[config.mk]
export PLATFORM = ihp-sg13g2
export DESIGN_NAME = ex_stage
export DESIGN_NICKNAME = d
export VERILOG_FILES = /design/src/rtl/mips_defs_pkg.sv /design/src/rtl/ex_muldiv.sv /design/src/rtl/ex_stage.sv
export SDC_FILE = /design/constraint.sdc
export NUM_CORES = 2
export LEC_CHECK = 0
export ABC_AREA = 1
export BUFFER_PORTS_ARGS = -buffer_cell sg13g2_buf_2
export CORE_AREA = 20 20 328 331
export CTS_CLUSTER_SIZE = 7
export DETAILED_ROUTE_END_ITERATION = 16
export DIE_AREA = 0 0 348 351
export PLACE_DENSITY_LB_ADDON = 0.12
export RECOVER_POWER = 25
export SLEW_MARGIN = 30
export SYNTH_ARGS = -nofsm -noshare
export SYNTH_HDL_FRONTEND = slang
export SYNTH_HIERARCHICAL = 1
export SYNTH_SLANG_ARGS = --single-unit
export TNS_END_PERCENT = 100
[constraint.sdc]
create_clock -name CLK -period 4.9 [get_ports CLK]
set_clock_uncertainty 0.05 [all_clocks]
set_input_delay 0.98 -clock CLK [delete_from_list [all_inputs] [get_ports CLK]]
set_output_delay 0.98 -clock CLK [all_outputs]
set_load 0.1 [all_outputs]
[src/rtl/mips_defs_pkg.sv]
// Shared MIPS opcode/funct constants and multiply/divide unit types.
// Decode and execute import these so both sides agree on the encoding.
package mips_defs_pkg;

    localparam int unsigned WIDTH_DEF = 32;

    localparam logic [5:0] OP_RTYPE = 6'b000000;
    localparam logic [5:0] OP_BEQ   = 6'b000100;
    localparam logic [5:0] OP_BNE   = 6'b000101;
    localparam logic [5:0] OP_ADDI  = 6'b001000;
    localparam logic [5:0] OP_ADDIU = 6'b001001;
    localparam logic [5:0] OP_SLTI  = 6'b001010;
    localparam logic [5:0] OP_SLTIU = 6'b001011;
    localparam logic [5:0] OP_ANDI  = 6'b001100;
    localparam logic [5:0] OP_ORI   = 6'b001101;
    localparam logic [5:0] OP_XORI  = 6'b001110;
    localparam logic [5:0] OP_LUI   = 6'b001111;
    localparam logic [5:0] OP_LW    = 6'b100011;
    localparam logic [5:0] OP_SW    = 6'b101011;

    localparam logic [5:0] F_SLL   = 6'b000000;
    localparam logic [5:0] F_SRL   = 6'b000010;
    localparam logic [5:0] F_SRA   = 6'b000011;
    localparam logic [5:0] F_MFHI  = 6'b010000;
    localparam logic [5:0] F_MTHI  = 6'b010001;
    localparam logic [5:0] F_MFLO  = 6'b010010;
    localparam logic [5:0] F_MTLO  = 6'b010011;
    localparam logic [5:0] F_MULT  = 6'b011000;
    localparam logic [5:0] F_MULTU = 6'b011001;
    localparam logic [5:0] F_DIV   = 6'b011010;
    localparam logic [5:0] F_DIVU  = 6'b011011;
    localparam logic [5:0] F_ADD   = 6'b100000;
    localparam logic [5:0] F_ADDU  = 6'b100001;
    localparam logic [5:0] F_SUB   = 6'b100010;
    localparam logic [5:0] F_SUBU  = 6'b100011;
    localparam logic [5:0] F_AND   = 6'b100100;
    localparam logic [5:0] F_OR    = 6'b100101;
    localparam logic [5:0] F_XOR   = 6'b100110;
    localparam logic [5:0] F_NOR   = 6'b100111;
    localparam logic [5:0] F_SLT   = 6'b101010;
    localparam logic [5:0] F_SLTU  = 6'b101011;

    typedef enum logic {MdIdle = 1'b0, MdBusy = 1'b1} md_state_e;

    // funct[1:0] of mult/multu/div/divu maps directly onto this encoding
    typedef enum logic [1:0] {MdMult = 2'b00, MdMultu = 2'b01, MdDiv = 2'b10, MdDivu = 2'b11} md_op_e;

    function automatic logic is_hilo_funct(input logic [5:0] funct);
        return (funct inside {F_MFHI, F_MTHI, F_MFLO, F_MTLO, F_MULT, F_MULTU, F_DIV, F_DIVU});
    endfunction

endpackage

[src/rtl/ex_muldiv.sv]
// Iterative multiply/divide unit owning HI/LO: one shift-add or restoring
// subtract step per cycle on operand magnitudes, sign fix-up on the last step.
module ex_muldiv
    import mips_defs_pkg::*;
#(
    parameter int unsigned WIDTH = WIDTH_DEF
) (
    input  logic             i_clk,
    input  logic             i_rst,
    input  logic             i_start,
    input  logic [1:0]       i_op,
    input  logic [WIDTH-1:0] i_a,
    input  logic [WIDTH-1:0] i_b,
    input  logic             i_wr_hi,
    input  logic             i_wr_lo,
    input  logic [WIDTH-1:0] i_wdata,
    output logic             o_busy,
    output logic [WIDTH-1:0] o_hi,
    output logic [WIDTH-1:0] o_lo
);

    localparam int unsigned CntW = $clog2(WIDTH) + 1;

    md_state_e              r_state;
    md_state_e              w_state_d;
    logic [CntW-1:0]        r_cnt;
    logic                   r_is_div;
    logic                   r_neg_q;
    logic                   r_neg_r;
    logic [WIDTH-1:0]       r_div;
    logic [2*WIDTH-1:0]     r_acc;
    logic [WIDTH-1:0]       r_hi;
    logic [WIDTH-1:0]       r_lo;

    logic                   w_signed;
    logic                   w_a_neg;
    logic                   w_b_neg;
    logic [WIDTH-1:0]       w_a_mag;
    logic [WIDTH-1:0]       w_b_mag;
    logic                   w_last;
    logic [WIDTH:0]         w_sum;
    logic [WIDTH:0]         w_diff;
    logic [2*WIDTH-1:0]     w_acc_nx;
    logic [2*WIDTH-1:0]     w_prod;
    logic [WIDTH-1:0]       w_quo;
    logic [WIDTH-1:0]       w_rem;
    logic [WIDTH-1:0]       w_hi_fin;
    logic [WIDTH-1:0]       w_lo_fin;

    assign w_signed = ~i_op[0];
    assign w_a_neg  = w_signed & i_a[WIDTH-1];
    assign w_b_neg  = w_signed & i_b[WIDTH-1];
    assign w_a_mag  = w_a_neg ? -i_a : i_a;
    assign w_b_mag  = w_b_neg ? -i_b : i_b;
    assign w_last   = (r_state == MdBusy) && (r_cnt == CntW'(WIDTH - 1));

    // acc holds {partial product, multiplier} or {remainder, dividend/quotient}
    always_comb begin
        w_sum    = {1'b0, r_acc[2*WIDTH-1:WIDTH]} + (r_acc[0] ? {1'b0, r_div} : '0);
        w_diff   = r_acc[2*WIDTH-1:WIDTH-1] - {1'b0, r_div};
        w_acc_nx = {w_sum, r_acc[WIDTH-1:1]};
        if (r_is_div) begin
            if (!w_diff[WIDTH]) begin
                w_acc_nx = {w_diff[WIDTH-1:0], r_acc[WIDTH-2:0], 1'b1};
            end else begin
                w_acc_nx = {r_acc[2*WIDTH-2:0], 1'b0};
            end
        end
    end

    always_comb begin
        w_prod   = r_neg_q ? -w_acc_nx : w_acc_nx;
        w_quo    = w_acc_nx[WIDTH-1:0];
        w_rem    = w_acc_nx[2*WIDTH-1:WIDTH];
        w_hi_fin = w_prod[2*WIDTH-1:WIDTH];
        w_lo_fin = w_prod[WIDTH-1:0];
        if (r_is_div) begin
            w_hi_fin = r_neg_r ? -w_rem : w_rem;
            w_lo_fin = r_neg_q ? -w_quo : w_quo;
        end
    end

    always_comb begin
        w_state_d = r_state;
        unique case (r_state)
            MdIdle:  if (i_start) w_state_d = MdBusy;
            MdBusy:  if (w_last) w_state_d = MdIdle;
            default: w_state_d = MdIdle;
        endcase
    end

    always_ff @(posedge i_clk) begin
        if (i_rst) begin
            r_state  <= MdIdle;
            r_cnt    <= '0;
            r_is_div <= 1'b0;
            r_neg_q  <= 1'b0;
            r_neg_r  <= 1'b0;
            r_div    <= '0;
            r_acc    <= '0;
            r_hi     <= '0;
            r_lo     <= '0;
        end else begin
            r_state <= w_state_d;
            if (r_state == MdIdle) begin
                if (i_start) begin
                    r_cnt    <= '0;
                    r_is_div <= i_op[1];
                    r_neg_q  <= w_a_neg ^ w_b_neg;
                    r_neg_r  <= w_a_neg;
                    r_div    <= w_b_mag;
                    r_acc    <= {{WIDTH{1'b0}}, w_a_mag};
                end
                if (i_wr_hi) r_hi <= i_wdata;
                if (i_wr_lo) r_lo <= i_wdata;
            end else begin
                r_acc <= w_acc_nx;
                r_cnt <= r_cnt + CntW'(1);
                if (w_last) begin
                    r_hi <= w_hi_fin;
                    r_lo <= w_lo_fin;
                end
            end
        end
    end

    assign o_busy = (r_state == MdBusy);
    assign o_hi   = r_hi;
    assign o_lo   = r_lo;

endmodule

[src/rtl/ex_stage.sv]
// MIPS execute stage: combinational ALU, shifter and branch compare, plus the
// HI/LO multiply/divide unit and the interlock that stalls HI/LO users.
module ex_stage
    import mips_defs_pkg::*;
#(
    parameter int unsigned WIDTH = WIDTH_DEF
) (
    input  logic             CLK,
    input  logic             RST,
    input  logic [31:0]      Ins,
    input  logic [WIDTH-1:0] Rdata1,
    input  logic [WIDTH-1:0] Rdata2,
    input  logic [WIDTH-1:0] Ed32,
    output logic [WIDTH-1:0] Result,
    output logic             BrTaken,
    output logic             Stall
);

    logic [5:0]       w_op;
    logic [5:0]       w_funct;
    logic [4:0]       w_shamt;
    logic             w_rtype;
    logic             w_muldiv;
    logic             w_busy;
    logic             w_start;
    logic             w_wr_hi;
    logic             w_wr_lo;
    logic [WIDTH-1:0] w_hi;
    logic [WIDTH-1:0] w_lo;
    logic             w_unused;

    assign w_op     = Ins[31:26];
    assign w_funct  = Ins[5:0];
    assign w_shamt  = Ins[10:6];
    assign w_unused = ^Ins[25:11];
    assign w_rtype  = (w_op == OP_RTYPE);
    assign w_muldiv = w_rtype && (w_funct inside {F_MULT, F_MULTU, F_DIV, F_DIVU});

    assign Stall   = w_busy && w_rtype && is_hilo_funct(w_funct);
    assign w_start = w_muldiv && !Stall;
    assign w_wr_hi = w_rtype && (w_funct == F_MTHI) && !Stall;
    assign w_wr_lo = w_rtype && (w_funct == F_MTLO) && !Stall;

    ex_muldiv #(
        .WIDTH (WIDTH)
    ) u_muldiv (
        .i_clk   (CLK),
        .i_rst   (RST),
        .i_start (w_start),
        .i_op    (w_funct[1:0]),
        .i_a     (Rdata1),
        .i_b     (Rdata2),
        .i_wr_hi (w_wr_hi),
        .i_wr_lo (w_wr_lo),
        .i_wdata (Rdata1),
        .o_busy  (w_busy),
        .o_hi    (w_hi),
        .o_lo    (w_lo)
    );

    always_comb begin
        Result = '0;
        if (w_rtype) begin
            case (w_funct)
                F_ADD, F_ADDU: Result = Rdata1 + Rdata2;
                F_SUB, F_SUBU: Result = Rdata1 - Rdata2;
                F_AND:         Result = Rdata1 & Rdata2;
                F_OR:          Result = Rdata1 | Rdata2;
                F_XOR:         Result = Rdata1 ^ Rdata2;
                F_NOR:         Result = ~(Rdata1 | Rdata2);
                F_SLT:         Result = {{(WIDTH-1){1'b0}}, $signed(Rdata1) < $signed(Rdata2)};
                F_SLTU:        Result = {{(WIDTH-1){1'b0}}, Rdata1 < Rdata2};
                F_SLL:         Result = Rdata2 << w_shamt;
                F_SRL:         Result = Rdata2 >> w_shamt;
                F_SRA:         Result = $signed(Rdata2) >>> w_shamt;
                F_MFHI:        Result = w_hi;
                F_MFLO:        Result = w_lo;
                default:       Result = '0;
            endcase
        end else begin
            case (w_op)
                OP_ADDI, OP_ADDIU, OP_LW, OP_SW: Result = Rdata1 + Ed32;
                OP_SLTI:  Result = {{(WIDTH-1){1'b0}}, $signed(Rdata1) < $signed(Ed32)};
                OP_SLTIU: Result = {{(WIDTH-1){1'b0}}, Rdata1 < Ed32};
                OP_ANDI:  Result = Rdata1 & Ed32;
                OP_ORI:   Result = Rdata1 | Ed32;
                OP_XORI:  Result = Rdata1 ^ Ed32;
                OP_LUI:   Result = Ed32 << 16;
                default:  Result = '0;
            endcase
        end
    end

    always_comb begin
        BrTaken = 1'b0;
        if (w_op == OP_BEQ) BrTaken = (Rdata1 == Rdata2);
        if (w_op == OP_BNE) BrTaken = (Rdata1 != Rdata2);
    end

endmodule

# Word level (Yosys, flattened, before mapping)
# Index checks and enable logic that the tools add are counted.
classes:
  order_cmp: 4
  addsub: 11
  mux: 28
  n_reduce_logical: 23
  n_eq_ne: 36
  n_shift: 3
  bitwise: 12
ops:
  columns: ["cell", "count"]
  rows:
  - ["32-bit two-way mux", 14]
  - ["32-bit one-hot mux with 13 select lines", 1]
  - ["64-bit two-way mux", 5]
  - ["32-bit one-hot mux with 7 select lines", 1]
  - ["32-bit < comparator", 4]
  - ["32-bit negation", 4]
  - ["6-bit == test, second input constant", 12]
  - ["32-bit adder", 2]
  - ["32-bit AND", 2]
  - ["64-bit negation", 1]
  - ["32-bit bitwise OR", 2]
  - ["32-bit XOR", 2]
  - ["6-bit by 5-bit == test with 1-bit output, second input constant", 9]
  - ["6-bit by 4-bit == test with 1-bit output, second input constant", 8]
  - ["32-bit by 33-bit adder with 33-bit output", 1]
  - ["33-bit by 32-bit subtractor with 33-bit output", 1]
  - ["32-bit == test", 1]
  - ["32-bit != test", 1]
  - ["32-bit NOT", 1]
  - ["32-bit by 5-bit left shift with 32-bit output", 1]
  - ["32-bit by 5-bit >> shifter with 32-bit output", 1]
  - ["32-bit by 5-bit >>> shifter with 32-bit output", 1]
  - ["32-bit subtractor", 1]
  - ["6-bit by 2-bit == test with 1-bit output, second input constant", 2]
  - ["18 further kinds", 39]
word_totals:
  in_bits: 130
  wordCells: 126
  ff_bits: 170
  out_inout_bits: 34

# Logic depth before layout (Yosys ltp)
logic_depth:
  depth_word: 8
  mapped_depth: 48

# Modules after synthesis
# The synthesis kept the hierarchy.
by_module_without_submodules:
  columns: ["module", "n_inst", "area_each_um2", "cells_per_inst", "seq_area_each_um2"]
  rows:
  - ["ex_muldiv", 1, 27765.9, 2331, 8328.1]
  - ["ex_stage", 1, 20198.7, 2312, 0.0]

# Worst setup path before layout
# OpenSTA, ideal clock, no wires.
synth_timing:
  kind: "input to output"
  from: "input port Ed32[1]"
  to: "output port Result[25]"
  arrival_ps: 3699
  required_time_ps: 3870
  cell_stages: 30
  setup_slack_ps: 171
  path_buffers: 1
  path_cell_list: "buf_8 xor2_1 nand2_2 nand3_1 nand3_1 nand2_2 nand2_2 nand2_2 nand2_2 nand2_2 nand3_1 nand2_2 nand3_1 nand2_2 nand3_1 nand2_2 nand3_1 nand2_2 nand3_1 nand2_2 nand3_1 nand2_2 nand3_1 nand2_2 nand2_1 nand2_2 nand2_2 nand2_2 a21o_1 nand4_1"
synth_between:
  elab_chain_cells: 3
synth_lines:
  columns: ["item", "line", "rtl"]
  rows:
  - ["start: declaration", "ex_stage.sv:13", "input logic [WIDTH-1:0] Ed32,"]
  - ["32-bit adder", "ex_stage.sv:82", "OP_ADDI, OP_ADDIU, OP_LW, OP_SW: Result = Rdata1 + Ed32;"]
  - ["32-bit one-hot mux with 7 select lines", "ex_stage.sv:81", "case (w_op)"]
  - ["32-bit two-way mux", "ex_stage.sv:63", "if (w_rtype) begin"]
  - ["end: declaration", "ex_stage.sv:14", "output logic [WIDTH-1:0] Result,"]
# No other way between the ends.

# Final worst setup path
layout_timing:
  from: "input port Ed32[1]"
  to: "output port Result[30]"
# The elaborated chain is that of the path after synthesis.

==> run_results.csv <==
group,metric,value,unit
critical_path,worstPathRequired,3870,ps
global_route,grt_pass1_vias,30700,
routing,route.detailed.drc,0,
critical_path,setup.worst_path.start_class,"primary input",
layout,post-route-util,0.557,
routing,wl_metal3,73.6,mm
synthesis,synth_top_flop_cell,"dfrbpq_1",
global_route,overflow,0,
hold_path,hold_end,"u_muldiv/r_cnt[4]$_SDFFE_PP0P_",
critical_path,cp_num_buf_inv,2,
clocking,root_buffer,"buf_16",
routing,avgRoutedWirePerCell,30.6,um
routing,dr_total_vias,33300,
routing,antenna_left,0,
placed_design,gp_congestion,0.628,
routing,dr.max_layer_used,"Metal5",
routing,routed_wl,156,mm
global_route,grt_max_degree,17,
floorplanning,die_y,351,um
sta,fmax,208,MHz
synthesis,seq_area_frac_synth,0.174,
floorplanning,tapCellCount,0,
sta,max_slew.worst_pin.slew,604,ps
sta,setup_ws,97.4,ps
sta,finalMaxSlewViolations,0,
synthesis,yosysUniqueCellTypes,40,
clocking,clk_pin_slew_worst_paths,20,ps
pwr,p_per_area,92.0,mW/mm^2
routing,vias_per_cell,6.52,
global_route,grt_usage,0.162,
clocking,clk_latency,310,ps
synthesis,ys_ff_latch,170,
critical_path,crit_top_cell,"nand2_2",
critical_path,crit_cells,37,
floorplanning,coreArea,0.0942,sq mm
layout,design_area,0.0525,sq mm
routing,drt_first_pass_iters,5,
synthesis,postSynthAreaPerCell,10.3,sq um
pwr,ir_drop,6710,uV
synthesis,syn_area,0.0480,sq mm
placed_design,hpwl,133,mm
critical_path,arrival,3770,ps
synthesis,yosys.area.top_type,"dfrbpq_1",
critical_path,timing.rr.start,"u_muldiv/r_acc[31]$_SDFFE_PP0P_",
sta,timing.hold.ws,246,ps
layout,drive_above_1_share,0.115,
critical_path,cp_slowest_cell,"xor2_1",
outcome,violations,"max-fanout violations",
layout,layout_commonest_cell,"nand2_1",
floorplanning,row_count,81,
critical_path,r2r_end,"u_muldiv/o_hi[29]$_SDFFE_PP0P_",
synthesis,syn_inst,4643,
global_route,antenna_found_initial,0,
layout,num-fill-cells,5981,
critical_path,r2r_slack,250,ps
floorplanning,start_util,0.509,
sta,rsz0062_at_grt,"yes",
critical_path,cp_top_family,"simple AND/OR/NAND/NOR gates",
routing,drt-initial-drc-count,2748,
synthesis,synth_top_area_share,0.174,
sta,relSlewSlack,0.759,
sta,period_share,0.980,
sta,drv_fanout,1,
critical_path,path_class,"in -> out",
placed_design,dpl_worst_slack,-46.8,ps
clocking,clkSinkCount,170,
clocking,cts-htree-levels,5,
critical_path,end_kind,"output pin",
floorplanning,die_width,348,um
hold_path,hold_path_depth,2,
clocking,cts_made_buffers,49,
layout,num_antenna_cells,0,
sta,layout_min_cycle_time,4800,ps
hold_path,hold_class,"reg -> reg",
critical_path,crit_fanout,5,
floorplanning,dieArea,0.122,sq mm
global_route,grt_pass1_wl,224,mm
layout,nNetsFinal,5225,
pwr,p_leak,2780,nW
placed_design,place_area,0.0498,sq mm
hold_path,holdCritStartpoint,"u_muldiv/r_cnt[4]$_SDFFE_PP0P_",
routing,wl_metal4,15.3,mm
critical_path,critical-path-max-stage-delay,150,ps
outcome,status,"finished, violations left",
clocking,cts_tree,"done",
routing,wl_metal2,65.1,mm
sta,finalSetupViolations,0,
sta,finalHoldViolations,0,
critical_path,r2r.worst_path.cells,42,
synthesis,yosys_warnings,4,
layout,area_delta_synth_final,9.39,%
synthesis,yosys-top-cells-area,"dfrbpq_1 (17%), a21oi_1 (11%), nand2_1 (11%)",
flow_run,max_cap_violations,0,
layout,final_cell_mix,"nand2_1 (701), a21oi_1 (578), nor2_1 (546)",
clocking,clk_path_buf_depth,3,
placed_design,io_buffer_count,148,
floorplanning,io-pin-count,164,
[synthesized netlist by cell type, drive strengths merged, types with 6 or more instances]
cell / number
nand3b: 56
nand2b: 97
xor2: 23
nor3: 83
o21ai: 400
inv: 603
nor4: 23
a22oi: 167
a21oi: 597
nand4: 53
nor2: 598
and2: 25
mux2: 28
buf: 330
or2: 6
dfrbpq: 170
xnor2: 63
nand2: 907
and3: 8
a221oi: 41
nor2b: 65
a21o: 43
nand3: 255
[report_power, final]
part,switching [mW],internal (mW)
clock network,0.592,1.45
logic,0.614,0.282
registers,0.000587,1.88
total,1.21,3.62
[sequential cells by signal (all words and copies together), names as in the netlist]
register,flops
u_muldiv/r_div,32
u_muldiv/r_cnt,6
u_muldiv/r_is_div,1
u_muldiv/o_busy,1
u_muldiv/o_hi,32
u_muldiv/o_lo,32
u_muldiv/r_acc,64
u_muldiv/r_neg_q,1
u_muldiv/r_neg_r,1
[what timing repair did]
| action | in CTS | in global routing |
|---|---|---|
| endpoints found under the hold margin | 0 | 0 |
| pin swaps | 2 | 32 |
| setup buffers | 0 | 34 |
| gates resized for setup | 2 | 42 |
| setup endpoints to repair | 2 | 26 |
| hold buffers | 0 | 0 |
[cells by family after synthesis]
kind of cell	after synthesis	synth area share
buffers and inverters	934	0.154
other	1	0.000151
AOI/OAI and AO/OA	1248	0.252
and+or+nand+nor	2176	0.384
xor gates and xnor gates	86	0.0260
DFF	170	0.174
muxes	28	0.0106
[per-layer routing]
layer,global-route usage,vias to the layer above
Metal4,0.00964,130
Metal5,0.00452,-
Metal1,-,16100
Metal3,0.280,1897
Metal2,0.361,15100
[stage by stage]
step / total power [mW] / instances / TNS (ps)
6_report: 4.83 / 5103 / 0
5_1_grt: 4.97 / 5103 / -315
4_1_cts: 4.79 / 5069 / 0
3_5_place_dp: 2.75 / 5010 / -54.5
3_3_place_gp: 2.74 / 5010 / -6.64
2_1_floorplan: 2.48 / 4812 / 0
[area by class of cell]
cell class	instances	area [sq um]	share of cell area
tie cells	170	1230	0.0235
flip-flops and latches	170	8330	0.159
repair buffers	563	4820	0.0918
inverters	603	3490	0.0664
clock inverters	10	54.4	0.00104
multi-input cells	3538	32300	0.616
clock buffers	49	2220	0.0424
[worst max-delay path by stage]
stage / from / to / slack [ps]
global route: Rdata1[0] / Result[30] / -80
CTS: Rdata1[0] / Result[29] / 20
floorplan: Ed32[1] / Result[25] / 170
finish: Ed32[1] / Result[30] / 100
global placement: Rdata1[0] / Result[29] / -7
detailed placement: Rdata1[0] / Result[29] / -50
[worst reg2reg max path, delay by kind of cell, from the launching register on]
family / cells / stage delay, ps
flops: 1 / 250
xor+xnor: 1 / 80
simple gates: 37 / 3690
compound gates: 2 / 180
buf+inv: 2 / 220
No activity file was read; power rests on OpenSTA's default activity.
